<file path="src/rtl/res_pair_checker_fifo.sv">
// res_chk_fifo: synchronous FIFO holding one result stream.
//   clk, rst     : clock, asynchronous active-high reset
//   clr          : synchronous flush (start of a run)
//   push, din    : write request and data; accepted when not full, or when full with a pop
//   pop, dout    : read request (ignored when empty) and head-of-queue data
//   full, empty  : occupancy flags
module res_chk_fifo #(
  parameter int DATA_WIDTH = 256,
  parameter int FIFO_DEPTH = 8
) (
  input  logic                  clk,
  input  logic                  rst,
  input  logic                  clr,
  input  logic                  push,
  input  logic                  pop,
  input  logic [DATA_WIDTH-1:0] din,
  output logic [DATA_WIDTH-1:0] dout,
  output logic                  full,
  output logic                  empty
);

  localparam int AW = $clog2(FIFO_DEPTH);

  logic [DATA_WIDTH-1:0] mem_r [FIFO_DEPTH];
  logic [AW:0]           wr_ptr_r;
  logic [AW:0]           rd_ptr_r;
  logic                  push_ok_s;
  logic                  pop_ok_s;

  // Pointers carry one extra wrap bit so full and empty can be told apart.
  assign empty     = (wr_ptr_r == rd_ptr_r);
  assign full      = (wr_ptr_r[AW] != rd_ptr_r[AW]) && (wr_ptr_r[AW-1:0] == rd_ptr_r[AW-1:0]);
  assign pop_ok_s  = pop & ~empty;
  // A pop frees the head slot in the same edge, so a push into a full buffer can still land.
  assign push_ok_s = push & (~full | pop_ok_s);
  assign dout      = mem_r[rd_ptr_r[AW-1:0]];

  // Read/write pointer update with synchronous flush.
  always_ff @(posedge clk or posedge rst) begin
    if (rst) begin
      wr_ptr_r <= '0;
      rd_ptr_r <= '0;
    end else if (clr) begin
      wr_ptr_r <= '0;
      rd_ptr_r <= '0;
    end else begin
      if (push_ok_s) wr_ptr_r <= wr_ptr_r + 1'b1;
      if (pop_ok_s)  rd_ptr_r <= rd_ptr_r + 1'b1;
    end
  end

  // Storage array write; contents are qualified by the pointers, so no reset is needed.
  always_ff @(posedge clk) begin
    if (push_ok_s && !clr) mem_r[wr_ptr_r[AW-1:0]] <= din;
  end

endmodule

</file>
<file path="config.mk">
export PLATFORM = asap7
export DESIGN_NAME = res_chk_fifo
export DESIGN_NICKNAME = d
export VERILOG_FILES = /design/src/rtl/res_pair_checker_fifo.sv
export SDC_FILE = /design/constraint.sdc
export NUM_CORES = 1
export LEC_CHECK = 0
export BUFFER_PORTS_ARGS = -buffer_cell BUFx2_ASAP7_75t_R
export CORE_UTILIZATION = 60
export CORNER = BC
export CTS_CLUSTER_DIAMETER = 10
export DETAILED_ROUTE_END_ITERATION = 10
export PLACE_DENSITY = 0.8
export SYNTH_ARGS = -nofsm -noshare
export SYNTH_HDL_FRONTEND = slang
export SYNTH_SLANG_ARGS = --single-unit
export TNS_END_PERCENT = 100
</file>
<file path="constraint.sdc">
# times in ps, capacitances in fF
create_clock -name clk -period 305 [get_ports clk]
set_input_delay 15.25 -clock clk [delete_from_list [all_inputs] [get_ports clk]]
set_output_delay 15.25 -clock clk [all_outputs]
set_load 2 [all_outputs]
</file>
==> key figures <==
Yosys
  – Main flop type after synthesis: DFFHQNx1
  – Yosys reg bits: 2056
  – Most instantiated cells after synthesis: DFFHQNx1, NAND2x1, INVx1
  – Mapped cell area: 1500 µm²
  – Synth top area share: 39.8%
  – FFs w/ async S/R, synth: 0.389%
  – Compound-Gate Fraction of Synth Area: 30.1%
  – Cell with the most instances after synthesis: DFFHQNx1
  – Simple-gate area share of the yosys netlist: 18.2%
  – Main combinational cell family by area after synthesis: compound AO/OA/AOI/OAI gates
  – Post-synthesis sequential area ratio: 40.0%
  – XOR/XNOR share of the synthesized area: 0.0854%
  – Synth area leaders: DFFHQNx1, OAI22x1, NAND2x1
  – Total of warnings raised by yosys: 1
  – Synth area leader: DFFHQNx1
  – Adder-Cell Fraction of Synth Area: 0%
  – Yosys cell types: 32
  – Syn avg cell area: 0.128 µm²
  – Synth Instances: 11700

Floorplan
  – Die Area: 2710 µm²
  – Core area: 2480 µm²
  – Core Rows: 184
  – Die Y: 52.0 µm
  – Die width: 52.0 µm
  – Num ports: 519
  – Starting Density: 60.5%

STA
  – Clock Skews: 11.4 ps
  – Fin. Hold Viols: 0
  – Setup violations, final: 1031
  – RSZ-0062 raised after global routing: true
  – Least-Margin Pin Slew: 308 ps
  – Worst setup margin: -52.4 ps
  – Max_slew headroom: 3.87%
  – Slew Viols, Final: 0
  – Crit share post-route: 117%
  – Final Critical Period: 357 ps
  – Fmax: 2.80 GHz

Global route
  – Largest net degree at the start of global routing: 88
  – GRT Overall Usage: 17.7%
  – Vias in the first global route: 109000
  – Overflow left after global routing: 0
  – First-pass GRT wire length: 61.7 mm

Status
  – Violated checks: setup timing
  – Status: complete, but fails checks

Detailed routing
  – DRC viols: 0
  – M4 WL: 7.24 mm
  – Routed Wire Length: 44.4 mm
  – Via count: 123000
  – DR WL M3: 22.5 mm
  – Wire per inst: 3.13 µm
  – Initial DRC count: 3213
  – DR pass1 iterations: 5
  – M2 wire length: 12.8 mm
  – Mean number of vias per cell: 8.69
  – ANT nets after route: 0
  – Top Layer Used: M7

Final layout
  – Non-Filler Instances: 14200
  – Layout net count: 13900
  – Share of post-route cells with drive strength above 1: 33.0%
  – Antenna fix cells: 0
  – Syn-to-layout area delta: 17.7%

Setup path
  – Crit path capture type: output pin
  – CP startpoint kind: flop
  – Critical path launch point: rd_ptr_r[1]$_DFFE_PP0P_
  – Reg2reg start: rd_ptr_r[0]$_DFFE_PP0P_
  – Worst path arrival time: 342 ps
  – WS Path Type: reg -> out
  – Worst Path Required: 290 ps
  – Crit Path Max Fanout: 20

Pwr
  – Sequential share of power: 43.1%
  – Switching Share: 29.2%
  – Combinational power share: 27.7%
  – P per Cell Area: 19900 nW/µm²
  – Worst VDD drop: 10500 µV
  – Leakage: 1260 nW
  – Clk pwr share: 29.2%
  – Total power: 0.0352 W
  – Pint: 0.0249 W
  – Sw power: 0.0103 W

Placement
  – GPL Wtd Cong: 0.583
  – PortBufs: 518
  – Post-DP HPWL: 24.0 mm
  – Placed Cells: 11800

Clocking
  – CTS tree: done
  – Worst skew pair latency: 87 ps
  – CTS Buffer Depth: 3
  – CTS buffer count: 114
  – Worst-path clk slew: 17 ps
  – Number of clock sinks: 2056
  – Root Buffer: BUFx16f
  – CTS H-tree depth: 3

Hold path
  – Min-Delay Path Class: in -> reg
  – Hold_sp: din[125]

Job
  – Max Cap Viol: 0
-- metrics by stage --
stage / TNS [ps] / setup slack (ps) / instance area, µm² / hold slack [ps] / utilization [%]
5_1_grt: -23893 / -61.7 / 1770 / 10.5 / 71.2
6_report: -15587 / -52.4 / 1770 / 17.4 / 71.2
2_1_floorplan: 0 / 71.7 / 1500 / 12.5 / -
3_5_place_dp: 0 / 12.8 / 1500 / 26.6 / 60.2
3_3_place_gp: 0 / 14.2 / 1500 / 26.4 / 60.2
4_1_cts: -10253 / -47.9 / 1720 / 0.0163 / 69.4
-- critical path, stage by stage (launching register included) --
cell and delay, ps:
DFFASRHQNx1 47, BUFx3 19, BUFx12f 14, BUFx12f 17
BUFx12f 13, BUFx12f 27, OA211x2 32, OR3x1 22
OA21x2 15, BUFx2 17
-- registers in the layout, indices dropped and copies added (netlist names) --
register / flops
rd_ptr_r: 4
mem_r: 2048
wr_ptr_r: 4
-- layout by cell type, fill, tap and decap left out, types with 126 or more instances in the layout --
cell type and instances:
BUFx24 126, NAND2x1 1696, AND3x1 516, NOR2x1 259
BUFx6f 271, OA211x2 768, OAI22x1 1262, BUFx12f 129
AOI21x1 514, BUFx3 388, BUFx2 2307, AO21x1 1042
INVx1 1306, OA21x2 256, DFFHQNx1 2048, OR3x1 516
-- worst paths after layout --
kind / endpoint / slack [ps] / cells past startpoint
setup reg to reg: mem_r[1][246]$_DFFE_PP_ / -35 / 9
min in group asynchronous: rd_ptr_r[1]$_DFFE_PP0P_ / 36 / 10
hold / removal: mem_r[3][125]$_DFFE_PP_ / 17 / 8
setup / recovery: dout[251] / -52 / 9
max in group asynchronous: wr_ptr_r[3]$_DFFE_PP0P_ / 248 / 10
hold reg to reg: mem_r[7][168]$_DFFE_PP_ / 35 / 1
-- cell type report --
class	count	area, µm²
Fill cell	9891	714
Tie cell	8	0.350
Sequential cell	2056	600
Clock inverter	47	9.35
Tap cell	461	13.4
Inverter	1309	57.9
Clock buffer	166	60.9
Timing Repair inverter	2	0.175
Multi-Input combinational cell	6968	732
Timing Repair Buffer	3181	294
-- what timing repair did --
action                                 in CTS  in global routing
cloned                                     25                118
setup buffers                              22                 85
endpoints found under the hold margin    2064                  0
pin swaps                                 179                187
setup endpoints to repair                 256               1011
hold buffers                             1906                  0
gates resized for setup                   328                535
-- routing by layer --
metal,GRT usage [%],up-vias
M5,4.04,34
M3,38.2,12500
M1,-,43400
M4,4.25,1400
M6,0,12
M7,0.0365,-
M2,39.4,66100
-- power by group through the flow --
stage	Sequential [W]	Clock, W	Combinational [W]
global placement	0.0154	0	0.00785
finish	0.0152	0.0103	0.00975
floorplan	0.0153	0	0.00665
CTS	0.0151	0.0102	0.00881
detailed placement	0.0154	0	0.00796
global route	0.0152	0.0105	0.0100
-- logic make-up (layout without fill, tap and decap cells) --
kind of cell	after synthesis	after routing
xor+xnor	8	8
compound gates	3851	3851
simple gates	3109	3109
buf+inv	2683	4705
flops	2056	2056
other cells	1	8
Note: power is estimated with default switching activity, not from simulation.
